The PDK used here is IHP SG13G2 with a modified .lib file: the timing, capacitance and power values were changed, while the .lef, .gds and wire RC files are unchanged. All results below are for the modified .lib, and differ from what the original PDK gives.

--- config.mk ---
export PLATFORM = ihp-sg13g2
export DESIGN_NAME = elastic_pipe_reg
export DESIGN_NICKNAME = d
export VERILOG_FILES = /design/src/rtl/elastic_pipe_reg.sv
export SDC_FILE = /design/constraint.sdc
export NUM_CORES = 1
export LEC_CHECK = 0
export CAP_MARGIN = 30
export CORE_UTILIZATION = 37
export DETAILED_ROUTE_END_ITERATION = 10
export DONT_BUFFER_PORTS = 1
export GPL_TIMING_DRIVEN = 0
export LIB_FILES = /design/modified/sg13g2_stdcell_typ_1p20V_25C.lib
export SETUP_SLACK_MARGIN = 0.5
export SYNTH_ARGS = -nofsm -noshare
export SYNTH_HDL_FRONTEND = slang
export SYNTH_SLANG_ARGS = --single-unit
--- constraint.sdc ---
create_clock -name CLK -period 2.3 [get_ports CLK]
set_input_delay 0.46 -clock CLK [delete_from_list [all_inputs] [get_ports CLK]]
set_output_delay 0.46 -clock CLK [all_outputs]
set_load 0.03 [all_outputs]
--- src/rtl/elastic_pipe_reg.sv ---
// Elastic pipeline register: DEPTH valid/ready stages with bubble collapse,
// global clock-enable, synchronous flush and synchronous active-high reset.
module elastic_pipe_reg #(
  parameter int              WIDTH     = 8,
  parameter int              DEPTH     = 3,
  parameter logic [WIDTH-1:0] RESET_VAL = '0
) (
  input  logic                       CLK,
  input  logic                       RST,
  input  logic                       En,
  input  logic                       FLUSH,
  input  logic                       IN_VALID,
  input  logic [WIDTH-1:0]           IN_DATA,
  output logic                       IN_READY,
  output logic                       OUT_VALID,
  output logic [WIDTH-1:0]           OUT_DATA,
  input  logic                       OUT_READY,
  output logic [$clog2(DEPTH+1)-1:0] OCC
);

  localparam int OCCW = $clog2(DEPTH+1);

  logic [DEPTH-1:0][WIDTH-1:0] data;
  logic [DEPTH-1:0]            vld;
  logic [DEPTH-1:0]            acc;
  logic                        active;
  logic                        in_xfer;
  logic                        out_xfer;

  assign active = En & ~FLUSH;

  // A stage can take new contents if it is empty or its occupant moves on.
  always_comb begin
    acc = '0;
    acc[DEPTH-1] = ~vld[DEPTH-1] | OUT_READY;
    for (int i = DEPTH-2; i >= 0; i--) begin
      acc[i] = ~vld[i] | acc[i+1];
    end
  end

  assign IN_READY  = acc[0] & active;
  assign OUT_VALID = vld[DEPTH-1] & active;
  assign OUT_DATA  = data[DEPTH-1];
  assign in_xfer   = IN_VALID & IN_READY;
  assign out_xfer  = OUT_VALID & OUT_READY;

  always_ff @(posedge CLK) begin
    if (RST) begin
      vld  <= '0;
      data <= {DEPTH{RESET_VAL}};
      OCC  <= '0;
    end else if (En) begin
      if (FLUSH) begin
        vld  <= '0;
        data <= {DEPTH{RESET_VAL}};
        OCC  <= '0;
      end else begin
        if (acc[0]) begin
          data[0] <= IN_DATA;
          vld[0]  <= in_xfer;
        end
        for (int i = 1; i < DEPTH; i++) begin
          if (acc[i]) begin
            data[i] <= data[i-1];
            vld[i]  <= vld[i-1];
          end
        end
        if (in_xfer && !out_xfer) begin
          OCC <= OCC + OCCW'(1);
        end else if (out_xfer && !in_xfer) begin
          OCC <= OCC - OCCW'(1);
        end
      end
    end
  end

endmodule

--- ihp-sg13g2_excerpts/config.mk ---
# Excerpt of ihp-sg13g2/config.mk
# The design's config.mk overrides what is set with ?=.
export DONT_USE_CELLS += \
sg13g2_lgcp_1 \
sg13g2_sighold \
sg13g2_slgcp_1 \
sg13g2_dfrbp_2
export CORE_MARGIN ?= 17.5
export PLACE_DENSITY ?= 0.65
export MIN_ROUTING_LAYER    ?= Metal2
export MAX_ROUTING_LAYER    ?= Metal5
--- ihp-sg13g2_excerpts/tech.lef ---
# Excerpt of ihp-sg13g2/lef/sg13g2_tech.lef
LAYER Metal1
  TYPE ROUTING ;
  DIRECTION HORIZONTAL ;
  PITCH 0.42 ;
  WIDTH 0.16 ;
END Metal1
LAYER Metal2
  TYPE ROUTING ;
  DIRECTION VERTICAL ;
  PITCH 0.48 ;
  WIDTH 0.20 ;
END Metal2
LAYER Metal3
  TYPE ROUTING ;
  DIRECTION HORIZONTAL ;
  PITCH 0.42 ;
  WIDTH 0.20 ;
END Metal3
LAYER Metal4
  TYPE ROUTING ;
  DIRECTION VERTICAL ;
  PITCH 0.48 ;
  WIDTH 0.20 ;
END Metal4
LAYER Metal5
  TYPE ROUTING ;
  DIRECTION HORIZONTAL ;
  PITCH 0.42 ;
  WIDTH 0.20 ;
END Metal5
# Excerpt of ihp-sg13g2/lef/sg13g2_stdcell.lef
SITE CoreSite
  CLASS CORE ;
  SIZE 0.48 BY 3.78 ;
END CoreSite
--- ihp-sg13g2_excerpts/setRC.tcl ---
# Excerpt of ihp-sg13g2/setRC.tcl
# kohm/um and pF/um, for estimates until the routed wires are extracted.
set_layer_rc -layer Metal2 -resistance 2.53519E-03 -capacitance 1.69121E-04
set_layer_rc -layer Metal3 -resistance 1.54329E-03 -capacitance 1.82832E-04
set_layer_rc -layer Metal4 -resistance 6.31424E-04 -capacitance 1.66454E-04
set_layer_rc -layer Metal5 -resistance 6.84051E-04 -capacitance 8.57431E-05
set_wire_rc -signal -resistance 2.07259E-03 -capacitance 1.73072E-04
set_wire_rc -clock -resistance 2.48603E-03 -capacitance 1.44812E-04
--- ihp-sg13g2_excerpts/modified/cells.lib ---
/* modified .lib: these are not the original PDK's values */
/* An excerpt, not the whole library; the values are the modified ones that the flow read. It holds,
   for a selection of cell families, the type with the most total area after synthesis of run 1. It
   also covers part of the worst setup path after synthesis of run 1. Delay tables are given for
   some arcs of that path, cut to the rows and columns near its slews and loads. Further tables are
   examples, with their first few index points only. Everything else is left out. */
/* /design/modified/sg13g2_stdcell_typ_1p20V_25C.lib (modified) */
library (sg13g2_stdcell_typ_1p20V_25C) {
  delay_model : table_lookup;
  capacitive_load_unit (1,pf);
  leakage_power_unit : "1pW";
  time_unit : "1ns";
  voltage_unit : "1V";
  nom_voltage : 1.2;
  power_lut_template (POWER_7x7ds1) {
    variable_1 : input_transition_time;
    variable_2 : total_output_net_capacitance;
  }
  lu_table_template (TIMING_DELAY_7x7ds1) {
    variable_1 : input_net_transition;
    variable_2 : total_output_net_capacitance;
  }
  power_lut_template (passive_POWER_7x1ds1) {
    variable_1 : input_transition_time;
  }
  cell (sg13g2_a22oi_1) {
    area : 10.8486;
    cell_leakage_power : 237.459;
    pin (Y) {
      direction : "output";
      function : "!((A1*A2)+(B1*B2))";
      max_capacitance : 0.3;
      timing () {
        related_pin : "A1";
        timing_sense : negative_unate;
        timing_type : combinational;
        cell_rise (TIMING_DELAY_7x7ds1) {
          index_1 ("0.0186, 0.0966");
          index_2 ("0.001, 0.0234");
          values ( \
            "0.0757054, 0.25977", \
            "0.114839, 0.306398" \
          );
        }
      }
      internal_power () {
        related_pin : "B2";
        rise_power (POWER_7x7ds1) {
          index_1 ("0.0186, 0.0966");
          index_2 ("0.001, 0.0234");
          values ( \
            "0.00332402, 0.0036379", \
            "0.00298387, 0.00334745" \
          );
        }
      }
    }
    pin (A1) {
      direction : "input";
      capacitance : 0.00245185;
    }
    pin (A2) {
      direction : "input";
      capacitance : 0.0024456;
    }
    pin (B1) {
      direction : "input";
      capacitance : 0.00239992;
    }
    pin (B2) {
      direction : "input";
      capacitance : 0.00238216;
    }
  }
  cell (sg13g2_and2_1) {
    area : 9.072;
    cell_leakage_power : 144.491;
    pin (X) {
      direction : "output";
      function : "(A*B)";
      max_capacitance : 0.3;
      timing () {
        related_pin : "A";
        timing_sense : positive_unate;
        timing_type : combinational;
        cell_rise (TIMING_DELAY_7x7ds1) {
          index_1 ("0.0186, 0.0966");
          index_2 ("0.001, 0.0234");
          values ( \
            "0.0735902, 0.149941", \
            "0.109321, 0.186752" \
          );
        }
      }
    }
    pin (A) {
      direction : "input";
      capacitance : 0.00246628;
    }
    pin (B) {
      direction : "input";
      capacitance : 0.00246004;
    }
  }
  cell (sg13g2_buf_1) {
    area : 7.2576;
    cell_leakage_power : 102.595;
    pin (X) {
      direction : "output";
      function : "A";
      max_capacitance : 0.3;
      timing () {
        related_pin : "A";
        timing_sense : positive_unate;
        timing_type : combinational;
        cell_rise (TIMING_DELAY_7x7ds1) {
          index_1 ("0.0186, 0.0966, 0.174, 0.3294");
          index_2 ("0.001, 0.0234, 0.039");
          values ( \
            "0.0750484, 0.174126, 0.239925", \
            "0.125291, 0.225334, 0.291241", \
            "0.15672, 0.257876, 0.323658", \
            "0.200691, 0.306083, 0.371741" \
          );
        }
      }
    }
    pin (A) {
      direction : "input";
      capacitance : 0.00233129;
    }
  }
  cell (sg13g2_dfrbpq_1) {
    area : 48.9888;
    cell_leakage_power : 617.724;
    pin (Q) {
      direction : "output";
      function : "IQ";
      max_capacitance : 0.3;
      timing () {
        related_pin : "CLK";
        timing_sense : non_unate;
        timing_type : rising_edge;
        cell_rise (TIMING_DELAY_7x7ds1) {
          index_1 ("0.0186, 0.0966, 0.174");
          index_2 ("0.001, 0.0234, 0.039");
          values ( \
            "0.234468, 0.332334, 0.397308", \
            "0.290824, 0.389553, 0.454701", \
            "0.329328, 0.427875, 0.493007" \
          );
        }
      }
    }
    pin (CLK) {
      direction : "input";
      capacitance : 0.00204956;
      internal_power () {
        rise_power (passive_POWER_7x1ds1) {
          index_1 ("0.0186, 0.0966");
          values ( \
            "0.0171225, 0.0165238" \
          );
        }
      }
    }
    pin (D) {
      direction : "input";
      capacitance : 0.00105052;
    }
    pin (RESET_B) {
      direction : "input";
      capacitance : 0.00376413;
    }
    ff (IQ,IQN) {
      clear : "RESET_B'";
      clocked_on : "CLK";
      next_state : "D";
    }
  }
  cell (sg13g2_inv_1) {
    area : 5.4432;
    cell_leakage_power : 74.3438;
    pin (Y) {
      direction : "output";
      function : "!(A)";
      max_capacitance : 0.3;
      timing () {
        related_pin : "A";
        timing_sense : negative_unate;
        timing_type : combinational;
        cell_fall (TIMING_DELAY_7x7ds1) {
          index_1 ("0.0186, 0.0966, 0.174");
          index_2 ("0.0234, 0.039, 0.0648");
          values ( \
            "0.11688, 0.172705, 0.264912", \
            "0.190917, 0.251881, 0.346129", \
            "0.24607, 0.317799, 0.42097" \
          );
        }
      }
    }
    pin (A) {
      direction : "input";
      capacitance : 0.00237998;
    }
  }
  cell (sg13g2_mux2_1) {
    area : 18.144;
    cell_leakage_power : 229.095;
    pin (X) {
      direction : "output";
      function : "(!S*A0)+(S*A1)";
      max_capacitance : 0.3;
      timing () {
        related_pin : "A0";
        timing_sense : positive_unate;
        timing_type : combinational;
        cell_rise (TIMING_DELAY_7x7ds1) {
          index_1 ("0.0186, 0.0966");
          index_2 ("0.001, 0.0234");
          values ( \
            "0.0839835, 0.159055", \
            "0.121735, 0.19716" \
          );
        }
      }
    }
    pin (A0) {
      direction : "input";
      capacitance : 0.00219663;
    }
    pin (A1) {
      direction : "input";
      capacitance : 0.00227884;
    }
    pin (S) {
      direction : "input";
      capacitance : 0.00398974;
    }
  }
  cell (sg13g2_nand3_1) {
    area : 9.072;
    cell_leakage_power : 76.7226;
    pin (Y) {
      direction : "output";
      function : "!(A*B*C)";
      max_capacitance : 0.3;
    }
    pin (A) {
      direction : "input";
      capacitance : 0.00285097;
    }
    pin (B) {
      direction : "input";
      capacitance : 0.0029794;
    }
    pin (C) {
      direction : "input";
      capacitance : 0.00294938;
    }
  }
  cell (sg13g2_nand3b_1) {
    area : 12.7008;
    pin (Y) {
      direction : "output";
      function : "!(!A_N*B*C)";
      max_capacitance : 0.3;
      timing () {
        related_pin : "A_N";
        timing_sense : positive_unate;
        timing_type : combinational;
        cell_fall (TIMING_DELAY_7x7ds1) {
          index_1 ("0.0186, 0.0966");
          index_2 ("0.001, 0.0234");
          values ( \
            "0.100515, 0.282555", \
            "0.142176, 0.324241" \
          );
        }
      }
    }
    pin (A_N) {
      direction : "input";
      capacitance : 0.00220033;
    }
    pin (B) {
      direction : "input";
      capacitance : 0.00294336;
    }
    pin (C) {
      direction : "input";
      capacitance : 0.00295994;
    }
  }
  cell (sg13g2_nor2_1) {
    area : 7.2576;
    cell_leakage_power : 91.2159;
    pin (Y) {
      direction : "output";
      function : "!(A+B)";
      max_capacitance : 0.3;
      timing () {
        related_pin : "A";
        timing_sense : negative_unate;
        timing_type : combinational;
        cell_rise (TIMING_DELAY_7x7ds1) {
          index_1 ("0.0186, 0.0966, 0.174");
          index_2 ("0.001, 0.0234, 0.039");
          values ( \
            "0.0503375, 0.2075, 0.315235", \
            "0.0787327, 0.244848, 0.352945", \
            "0.0941616, 0.277435, 0.386911" \
          );
        }
      }
      internal_power () {
        related_pin : "B";
        rise_power (POWER_7x7ds1) {
          index_1 ("0.0186, 0.0966, 0.174");
          index_2 ("0.001, 0.0234, 0.039");
          values ( \
            "0.00264085, 0.00313479, 0.00313775", \
            "0.00254223, 0.00283533, 0.00287733", \
            "0.0027244, 0.00280918, 0.00283169" \
          );
        }
      }
    }
    pin (A) {
      direction : "input";
      capacitance : 0.00304068;
    }
    pin (B) {
      direction : "input";
      capacitance : 0.00291906;
    }
  }
  cell (sg13g2_o21ai_1) {
    area : 9.072;
    cell_leakage_power : 121.574;
    pin (Y) {
      direction : "output";
      function : "!((A1+A2)*B1)";
      max_capacitance : 0.3;
      timing () {
        related_pin : "A2";
        timing_sense : negative_unate;
        timing_type : combinational;
        cell_rise (TIMING_DELAY_7x7ds1) {
          index_1 ("0.0186, 0.0966, 0.174, 0.3294");
          index_2 ("0.001, 0.0234, 0.039");
          values ( \
            "0.0929892, 0.344019, 0.51474", \
            "0.139757, 0.400667, 0.571948", \
            "0.172582, 0.456004, 0.627982", \
            "0.219938, 0.558872, 0.740985" \
          );
        }
      }
    }
    pin (A1) {
      direction : "input";
      capacitance : 0.00306811;
    }
    pin (A2) {
      direction : "input";
      capacitance : 0.00303995;
    }
    pin (B1) {
      direction : "input";
      capacitance : 0.00292076;
    }
  }
  cell (sg13g2_or2_1) {
    area : 9.072;
    cell_leakage_power : 108.001;
    pin (X) {
      direction : "output";
      function : "(A+B)";
      max_capacitance : 0.3;
      timing () {
        related_pin : "A";
        timing_sense : positive_unate;
        timing_type : combinational;
        cell_rise (TIMING_DELAY_7x7ds1) {
          index_1 ("0.0186, 0.0966, 0.174");
          index_2 ("0.001, 0.0234, 0.039");
          values ( \
            "0.0884957, 0.192075, 0.260265", \
            "0.146843, 0.251244, 0.319517", \
            "0.18447, 0.290236, 0.358445" \
          );
        }
      }
    }
    pin (A) {
      direction : "input";
      capacitance : 0.00192563;
    }
    pin (B) {
      direction : "input";
      capacitance : 0.00179175;
    }
  }
  cell (sg13g2_tiehi) {
    area : 7.2576;
    cell_leakage_power : 65.6147;
    pin (L_HI) {
      direction : "output";
      function : "1";
    }
  }
}
(results with the modified .lib)
### Cells and area after synthesis of run 1, for the excerpt's cell types

Instances and area
* dfrbpq_1: number 29, total area 1420.7 um^2
* a22oi_1: number 19, total area 206.1 um^2
* nor2_1: number 18, total area 130.6 um^2
* buf_1: number 15, total area 108.9 um^2
* nand3_1: number 10, total area 90.7 um^2
* or2_1: number 9, total area 81.6 um^2
* inv_1: number 13, total area 70.8 um^2
* nand3b_1: number 3, total area 38.1 um^2
* o21ai_1: number 4, total area 36.3 um^2
* and2_1: number 3, total area 27.2 um^2
* mux2_1: number 1, total area 18.1 um^2
* tiehi: number 1, total area 7.3 um^2
* types not in the excerpt (10): number 28, total area 281.2 um^2
* all cells: number 153, total area 2517.7 um^2

### Worst setup path after synthesis of run 1, arc by arc

OpenSTA, ideal clock, no wires.

* path kind: input port to output port
* input arrival: 0.4600 ns

Arcs
* nand3b_1: pins A_N->Y, edge in and out fall->fall, slew at the input 0.0000 ns, load 0.0082 pF, arc delay 0.1487 ns
* o21ai_1: pins A2->Y, edge in and out fall->rise, slew at the input 0.1318 ns, load 0.0024 pF, arc delay 0.1712 ns
* buf_1: pins A->X, edge in and out rise->rise, slew at the input 0.1236 ns, load 0.0189 pF, arc delay 0.2166 ns
* inv_1: pins A->Y, edge in and out rise->fall, slew at the input 0.1318 ns, load 0.0300 pF, arc delay 0.2438 ns

* data arrival time: 1.2403 ns
* data required time: 1.8400 ns
* path slack: 0.5997 ns

(results with the modified .lib)
==> results of run 1 <==
[layout make-up]
| type | count | area share (%) |
|---|---|---|
| clock buffer | 12 | 5.01 |
| timing repair buffer | 15 | 4.77 |
| sequential | 29 | 46.8 |
| tie | 29 | 6.91 |
| multi-input combinational | 93 | 28.8 |
| buffer | 17 | 4.89 |
| inverter | 13 | 2.74 |
[power by group through the flow]
stage               Combinational, mW  Clock [mW]  Sequential (mW)
floorplan                      0.0377           0             1.09
global placement               0.0443           0             1.09
detailed placement             0.0487           0             1.09
CTS                            0.0528       0.314             1.07
global route                   0.0643       0.341             1.07
finish                         0.0578       0.304             1.07
[synthesized netlist by cell type]
library cell / n
tiehi: 1
mux2_1: 1
inv_1: 13
or2_1: 9
nand3b_1: 3
a22oi_1: 19
nand3_1: 10
dfrbpq_1: 29
and2_1: 3
nand2b_1: 3
nand2_1: 3
buf_1: 15
a21oi_1: 11
nor2_1: 18
o21ai_1: 4
nor3_1: 1
buf_4: 1
buf_8: 1
nor2b_1: 5
nand2_2: 1
a221oi_1: 1
or4_1: 1
[state kept, by name (all words and copies together), names as in the netlist]
signal and cells:
data 16, OUT_DATA 8, vld 3, OCC 2
[critical path, cell delays in order, from the launching register on]
cell      delay (ps)
dfrbpq_2         300
nand3b_1         140
o21ai_1          180
buf_2            200
buf_8            140
inv_8             50
[worst paths after layout]
path | endpoint
worst max-delay path | IN_READY
worst min-delay path | data[1]
worst max register to register | data[6]
worst min register to register | OUT_DATA[1]
[repair_timing]
| item | in CTS | in global routing |
|---|---|---|
| setup buffers | 5 | 3 |
| setup endpoints to repair | 9 | 17 |
| pin swaps | 2 | 3 |
| resized for setup | 8 | 7 |
[layer usage]
layer   up-vias  GRT usage [%]
Metal1      618              -
Metal5        -              0
Metal3        4           7.48
Metal2      479           11.8
Metal4        0              0
[cells by family (layout without fill, tap and decap cells)]
| group | Yosys count | count (layout) | synth area share [%] |
|---|---|---|---|
| and+or+nand+nor | 57 | 57 | 19.7 |
| AOI/OAI and AO/OA | 35 | 35 | 14.2 |
| buffers and inverters | 30 | 57 | 8.65 |
| DFF | 29 | 29 | 56.4 |
| other | 1 | 29 | 0.288 |
| muxes | 1 | 1 | 0.721 |
==> results_dict.tcl, run 1 <==
set metrics [dict create \
    synthCells 153 \
    rsz0062_at_grt "yes" \
    ys_seq_area_share_pct 56.4 \
    routabilityCongestion 0.467 \
    grt_pass1_wl_mm 6.83 \
    ys_top_cells_by_area "dfrbpq_1, a22oi_1, nor2_1" \
    io_pins 26 \
    dp.cells 188 \
    first_global_vias 1175 \
    hold_ws_ps 348 \
    max_cap_violations 0 \
    syn_area_um2 2520 \
    antenna_cells 0 \
    ir_worst_vdd_v 0.00429 \
    setup_viol 0 \
    worst_pin_slew_ps 343 \
    avgSynthCellArea_um2 16.5 \
    finalCritPeriodShare_pct 78.7 \
    hold_path.startpoint "RST" \
    powerDensity_nw_per_um2 471 \
    fmax_mhz 552 \
    multi_input_area_um2 878 \
    cts.clk_slew.worst_paths_ps 50 \
    arrival_ps 1350 \
    via_per_inst 5.29 \
    layout_common_cells "tiehi, buf_1, dfrbpq_1" \
    path_max_fanout 2 \
    drv_fanout 0 \
    hold_path_depth 2 \
    vias 1101 \
    ys_warn_count 1 \
    fin_util_pct 46.7 \
    hold_viol 0 \
    timing.slew.headroom_pct 86.3 \
    min_path_type "in -> reg" \
    detailedRoute.firstIterationViolations 25 \
    metal4WireLength_um 6 \
    start_kind "register" \
    p_seq_share_pct 74.8 \
    final.setup.tns_ps 0 \
    synth.top_cell.area_share_pct 56.4 \
    ctsHoldBuffers 0 \
    wl_metal2_mm 2.32 \
    dp_slack_ps 235 \
    layout_commonest_cell "tiehi" \
    fin_skew_ps 5.61 \
    root_buffer "buf_4" \
    p_switching_mw 0.136 \
    required_ps 1840 \
    power_switching_share_pct 9.50 \
    drive_above_1_share_pct 10.6 \
    r2r_cells 7 \
    tapcell.inserted 0 \
    fin_area_um2 3040 \
    top_layer_used "Metal4" \
    clk-insertion-delay-late_ps 350 \
    core_um2 6520 \
    die_y_um 118 \
    worst-setup-path-type "reg -> out" \
    cts_tree "done" \
    yosysUniqueCellTypes 22 \
    status "finished clean" \
    grt_max_degree 9 \
    leakage_nw 255 \
    start_util_pct 38.7 \
    wl_mm 4.23 \
    setup_ws_ps 490 \
    port_buffers 0 \
    routedWlPerCell_um 20.3 \
    firstDrtPassIters 4 \
    rows 21 \
    drc 0 \
    placed_area_um2 2770 \
    wl_metal3_mm 1.90 \
    final_cells 208 \
    crit_path_end_kind "output port" \
    fillers 414 \
    overflow 0 \
    reg2reg_setup_slack_ps 590 \
    dp_hpwl_mm 3.19 \
    power_mw 1.43 \
    cts_htree_levels 3 \
    rr_startpoint "vld[2]" \
    synth_top_area_cell "dfrbpq_1" \
    clock_path_buffers 2 \
    die_w_um 118 \
    drv_slew 0 \
    seqCellArea_um2 1430 \
    antenna_found_initial 0 \
    final_net_count 221 \
    fin_crit_ps 1810 \
    clock-sinks 29 \
    die_area_um2 13800 \
    grt_use_total_pct 4.69 \
    area_delta_synth_final_pct 20.9 \
    pwr-share-comb_pct 4.0 \
    clkPwrFrac_pct 21.2 \
    p_int_mw 1.30 \
    final_antenna_net_count 0 \
    yosys_register_bits 29 \
    crit_start "vld[2]" \
    cts_buffers 9 \
]
(Power assumes the default switching activity.)
==> run 2, diff against run 1 <==
clock period = 1.75 ns   (was 2.3 ns; I/O delays follow)
(results with the modified .lib)
==> results_dict.tcl, run 2 (synthesis results as in run 1) <==
set metrics [dict create \
    drv_slew 0 \
    timing.slew.headroom_pct 89.6 \
    max_cap_violations 0 \
    detailedRoute.firstIterationViolations 45 \
    hold_ws_ps 251 \
    path_max_fanout 2 \
    grt_max_degree 9 \
    drv_fanout 0 \
    hold_viol 0 \
    violations "setup timing" \
    wl_mm 4.48 \
    worstReg2RegEnd "data[7]" \
    final_antenna_net_count 0 \
    leakage_nw 247 \
    worst_pin_slew_ps 260 \
    cts_tree "done" \
    p_seq_share_pct 74.0 \
    r2r_cells 9 \
    dp.cells 188 \
    largest_register_ff_count 16 \
    dp_slack_ps -118 \
    overflow 0 \
    regMostFlops "data" \
    crit_path_end_kind "output port" \
    start_kind "register" \
    die_y_um 118 \
    tapcell.inserted 0 \
    hold-path-endpoint "OCC[0]" \
    drive_above_1_share_pct 21.2 \
    routedWlPerCell_um 21.1 \
    arrival_ps 1450 \
    core_um2 6520 \
    first_global_vias 1173 \
    worst-setup-path-type "reg -> out" \
    final.setup.tns_ps -63.8 \
    hold_path.startpoint "En" \
    rr_startpoint "vld[1]" \
    min_path_type "in -> reg" \
    final_cells 212 \
    dp_hpwl_mm 3.20 \
    final_net_count 225 \
    clk-insertion-delay-late_ps 350 \
    grt_use_total_pct 4.91 \
    cts_buffers 9 \
    p_switching_mw 0.187 \
    p_int_mw 1.72 \
    die_area_um2 13800 \
    antenna_cells 0 \
    rsz0062_at_grt "yes" \
    grt_pass1_wl_mm 7.16 \
    power_mw 1.91 \
    rows 21 \
    fin_crit_ps 1800 \
    pwr-share-comb_pct 4.8 \
    reg2reg_setup_slack_ps -10 \
    io_pins 26 \
    layout_commonest_cell "tiehi" \
    port_buffers 0 \
    ctsHoldBuffers 0 \
    cts.clk_slew.worst_paths_ps 50 \
    ir_worst_vdd_v 0.00456 \
    finalCritPeriodShare_pct 103 \
    setup_ws_ps -49.1 \
    root_buffer "buf_4" \
    layout_common_cells "tiehi, dfrbpq_1, a22oi_1" \
    hold_path_depth 3 \
    clock-sinks 29 \
    cts_htree_levels 3 \
    drc 0 \
    status "complete, but fails checks" \
    area_delta_synth_final_pct 31.7 \
    required_ps 1400 \
    start_util_pct 38.7 \
    antenna_found_initial 0 \
    firstDrtPassIters 4 \
    clkPwrFrac_pct 21.2 \
    fmax_mhz 556 \
    power_switching_share_pct 9.79 \
    routabilityCongestion 0.473 \
    die_w_um 118 \
    setup_viol 3 \
    vias 1117 \
    clock_path_buffers 2 \
    fin_skew_ps 6.85 \
    powerDensity_nw_per_um2 575 \
    via_per_inst 5.27 \
]
run 2: changes by cell type in the layout (fill, tap and decap cells not counted), sizes merged:
cell,before,now
buf,44,48
run 2: area by class of cell:
class	count	area, um2
inverters	13	83.5
fillers	377	3200
tie cells	29	210
clock buffers	12	152
plain buffers	17	267
flip-flops and latches	29	1440
repair buffers	19	279
multi-input cells	93	889
run 2: how the worst max path moves through the flow:
stage               slack, ps  cells past startpoint       end  startpoint
CTS                         4                      5  IN_READY      vld[1]
global placement          170                      6   data[7]      vld[2]
detailed placement       -120                      7   data[7]      vld[2]
finish                    -50                      5  IN_READY      vld[1]
floorplan                 310                      6   data[7]   OUT_READY
global route             -200                      5  IN_READY      vld[2]
run 2: timing repair:
action                     CTS  global route
resized for setup           27            26
gates cloned                 0             0
setup endpoints to repair   36            40
setup buffers               10             2
pin swaps                    2             8
run 2: power by group through the flow:
stage                     Clock [mW]  Combinational, mW  Sequential, mW
after detailed placement           0             0.0646            1.43
after global routing           0.453              0.101            1.41
after CTS                      0.419             0.0856            1.41
after global placement             0             0.0586            1.43
after floorplan                    0             0.0501            1.43
final                          0.405             0.0919            1.41
run 2: worst max-delay path, cell delays in order, from the launching register on:
cell      delay, ps
dfrbpq_2        300
nand3b_1        160
o21ai_1         230
buf_2           220
buf_8           140
inv_8            50
run 2: stage by stage:
step / cell area (um2) / utilization, %
after floorplan: 2730 / -
after global placement: 2730 / 41.8
after detailed placement: 2780 / 42.6
after CTS: 3140 / 48.1
after global routing: 3320 / 50.9
final: 3320 / 50.9
run 2: routing by layer:
layer   share of wire (%)  vias to the layer above  global-route usage [%]  wire, um
Metal5                  0                        -                       0         0
Metal4               0.76                        0                       0        34
Metal3                 45                        6                    7.64      2000
Metal1                  -                      629                       -         -
Metal2                 55                      482                    12.6      2450
==> run 3, diff against run 2 <==
CORE_UTILIZATION = 60   (was 37)
PLACE_DENSITY = 0.8   (was default)
RECOVER_POWER = 50   (was default)
SKIP_CTS_REPAIR_TIMING = 1   (was default)
(results with the modified .lib)
==> results_dict.tcl, run 3 (synthesis results as in run 1) <==
set metrics [dict create \
    dp.cells 188 \
    final_cells 210 \
    pwr-share-comb_pct 5.0 \
    detailedRoute.firstIterationViolations 95 \
    die_y_um 99.8 \
    routedWlPerCell_um 23.3 \
    tapcell.inserted 0 \
    drc 0 \
    ir_worst_vdd_v 0.00562 \
    hold_path_depth 2 \
    antenna_found_initial 0 \
    finalCritPeriodShare_pct 106 \
    max_cap_violations 0 \
    core_um2 3890 \
    hold_path.startpoint "RST" \
    regMostFlops "data" \
    firstDrtPassIters 4 \
    timing.slew.headroom_pct 85.1 \
    drv_fanout 0 \
    power_mw 1.78 \
    p_seq_share_pct 78.8 \
    layout_common_cells "tiehi, dfrbpq_1, buf_1" \
    root_buffer "buf_2" \
    crit_start "vld[1]" \
    final_net_count 223 \
    cts_tree "done" \
    p_int_mw 1.60 \
    dp_hpwl_mm 3.42 \
    hold_viol 0 \
    crit_path_end_kind "output port" \
    cts.clk_slew.worst_paths_ps 70 \
    fmax_mhz 540 \
    grt_max_degree 9 \
    required_ps 1400 \
    clkPwrFrac_pct 16.2 \
    rr_startpoint "vld[1]" \
    leakage_nw 76.5 \
    slowest_stage "dfrbpq_2" \
    violations "setup timing" \
    grt_use_total_pct 6.45 \
    die_area_um2 9960 \
    via_per_inst 5.73 \
    overflow 0 \
    cts_htree_levels 3 \
    cp_cell_sequence "nand3b_1 -> o21ai_1 -> buf_2 -> buf_8 -> inv_8" \
    worstReg2RegEnd "data[2]" \
    layout_commonest_cell "tiehi" \
    min_path_type "in -> reg" \
    start_kind "register" \
    antenna_cells 0 \
    final_antenna_net_count 0 \
    grt_pass1_wl_mm 6.72 \
    start_util_pct 64.7 \
    die_w_um 99.8 \
    r2r_cells 8 \
    rows 16 \
    port_buffers 0 \
    fin_util_pct 82.0 \
    cts_buffers 9 \
    routabilityCongestion 0.495 \
    hold-path-endpoint "data[1]" \
    p_switching_mw 0.183 \
    drive_above_1_share_pct 17.1 \
    arrival_ps 1500 \
    worst_pin_slew_ps 374 \
    clock_path_buffers 2 \
    largest_register_ff_count 16 \
    area_delta_synth_final_pct 26.7 \
    setup_ws_ps -100 \
    clock-sinks 29 \
    rsz0062_at_grt "yes" \
    reg2reg_setup_slack_ps -40 \
    clk-insertion-delay-late_ps 360 \
    wl_mm 4.89 \
    io_pins 26 \
    setup_viol 7 \
    drv_slew 0 \
    status "complete, but fails checks" \
    vias 1203 \
    fin_crit_ps 1850 \
    worst-setup-path-type "reg -> out" \
    powerDensity_nw_per_um2 558 \
    path_max_fanout 5 \
    slowest_delay_ps 320 \
    fin_skew_ps 19.5 \
    first_global_vias 1101 \
    power_switching_share_pct 10.3 \
]
## run 3: cell type report
cell class              count  area, um2
plain buffers              17        249
clock buffers              12        103
fillers                   144        700
inverters                  13       83.5
multi-input cells          93        907
flip-flops and latches     29       1420
tie cells                  29        210
repair buffers             17        212
## run 3: routing by layer
layer   wire, um  global-route usage (%)
Metal2      2850                    17.9
Metal3      1840                    9.05
Metal5         0                       0
Metal4       193                       0
## run 3: power groups by stage
stage | clock (mW) | sequential, mW | combinational, mW
after floorplan | 0 | 1.43 | 0.0501
after global placement | 0 | 1.43 | 0.0569
after detailed placement | 0 | 1.43 | 0.0642
after CTS | 0.285 | 1.40 | 0.0644
after global routing | 0.316 | 1.40 | 0.0979
final | 0.287 | 1.40 | 0.0896
## run 3: metrics by stage
stage	setup WS, ps	hold WS [ps]	TNS (ps)	instance area [um2]
after CTS	-426	215	-2100	2880
final	-100	242	-204	3190
after global routing	-214	213	-1600	3190
after floorplan	309	417	0	2730
after detailed placement	-209	445	-1280	2780
after global placement	168	430	0	2730
## run 3: how the worst max path moves through the flow
stage	cells past startpoint	slack [ps]	to
6_report	5	-100	IN_READY
4_1_cts	5	-430	IN_READY
3_3_place_gp	6	170	data[7]
5_1_grt	5	-210	IN_READY
3_5_place_dp	7	-210	vld[0]
2_1_floorplan	6	310	data[7]
## run 3: critical path, delay by kind of cell, from the launching register on
kind                   cells  cell delay, ps
AOI/OAI and AO/OA          1             240
buffers and inverters      3             410
DFF                        1             320
and+or+nand+nor            1             190
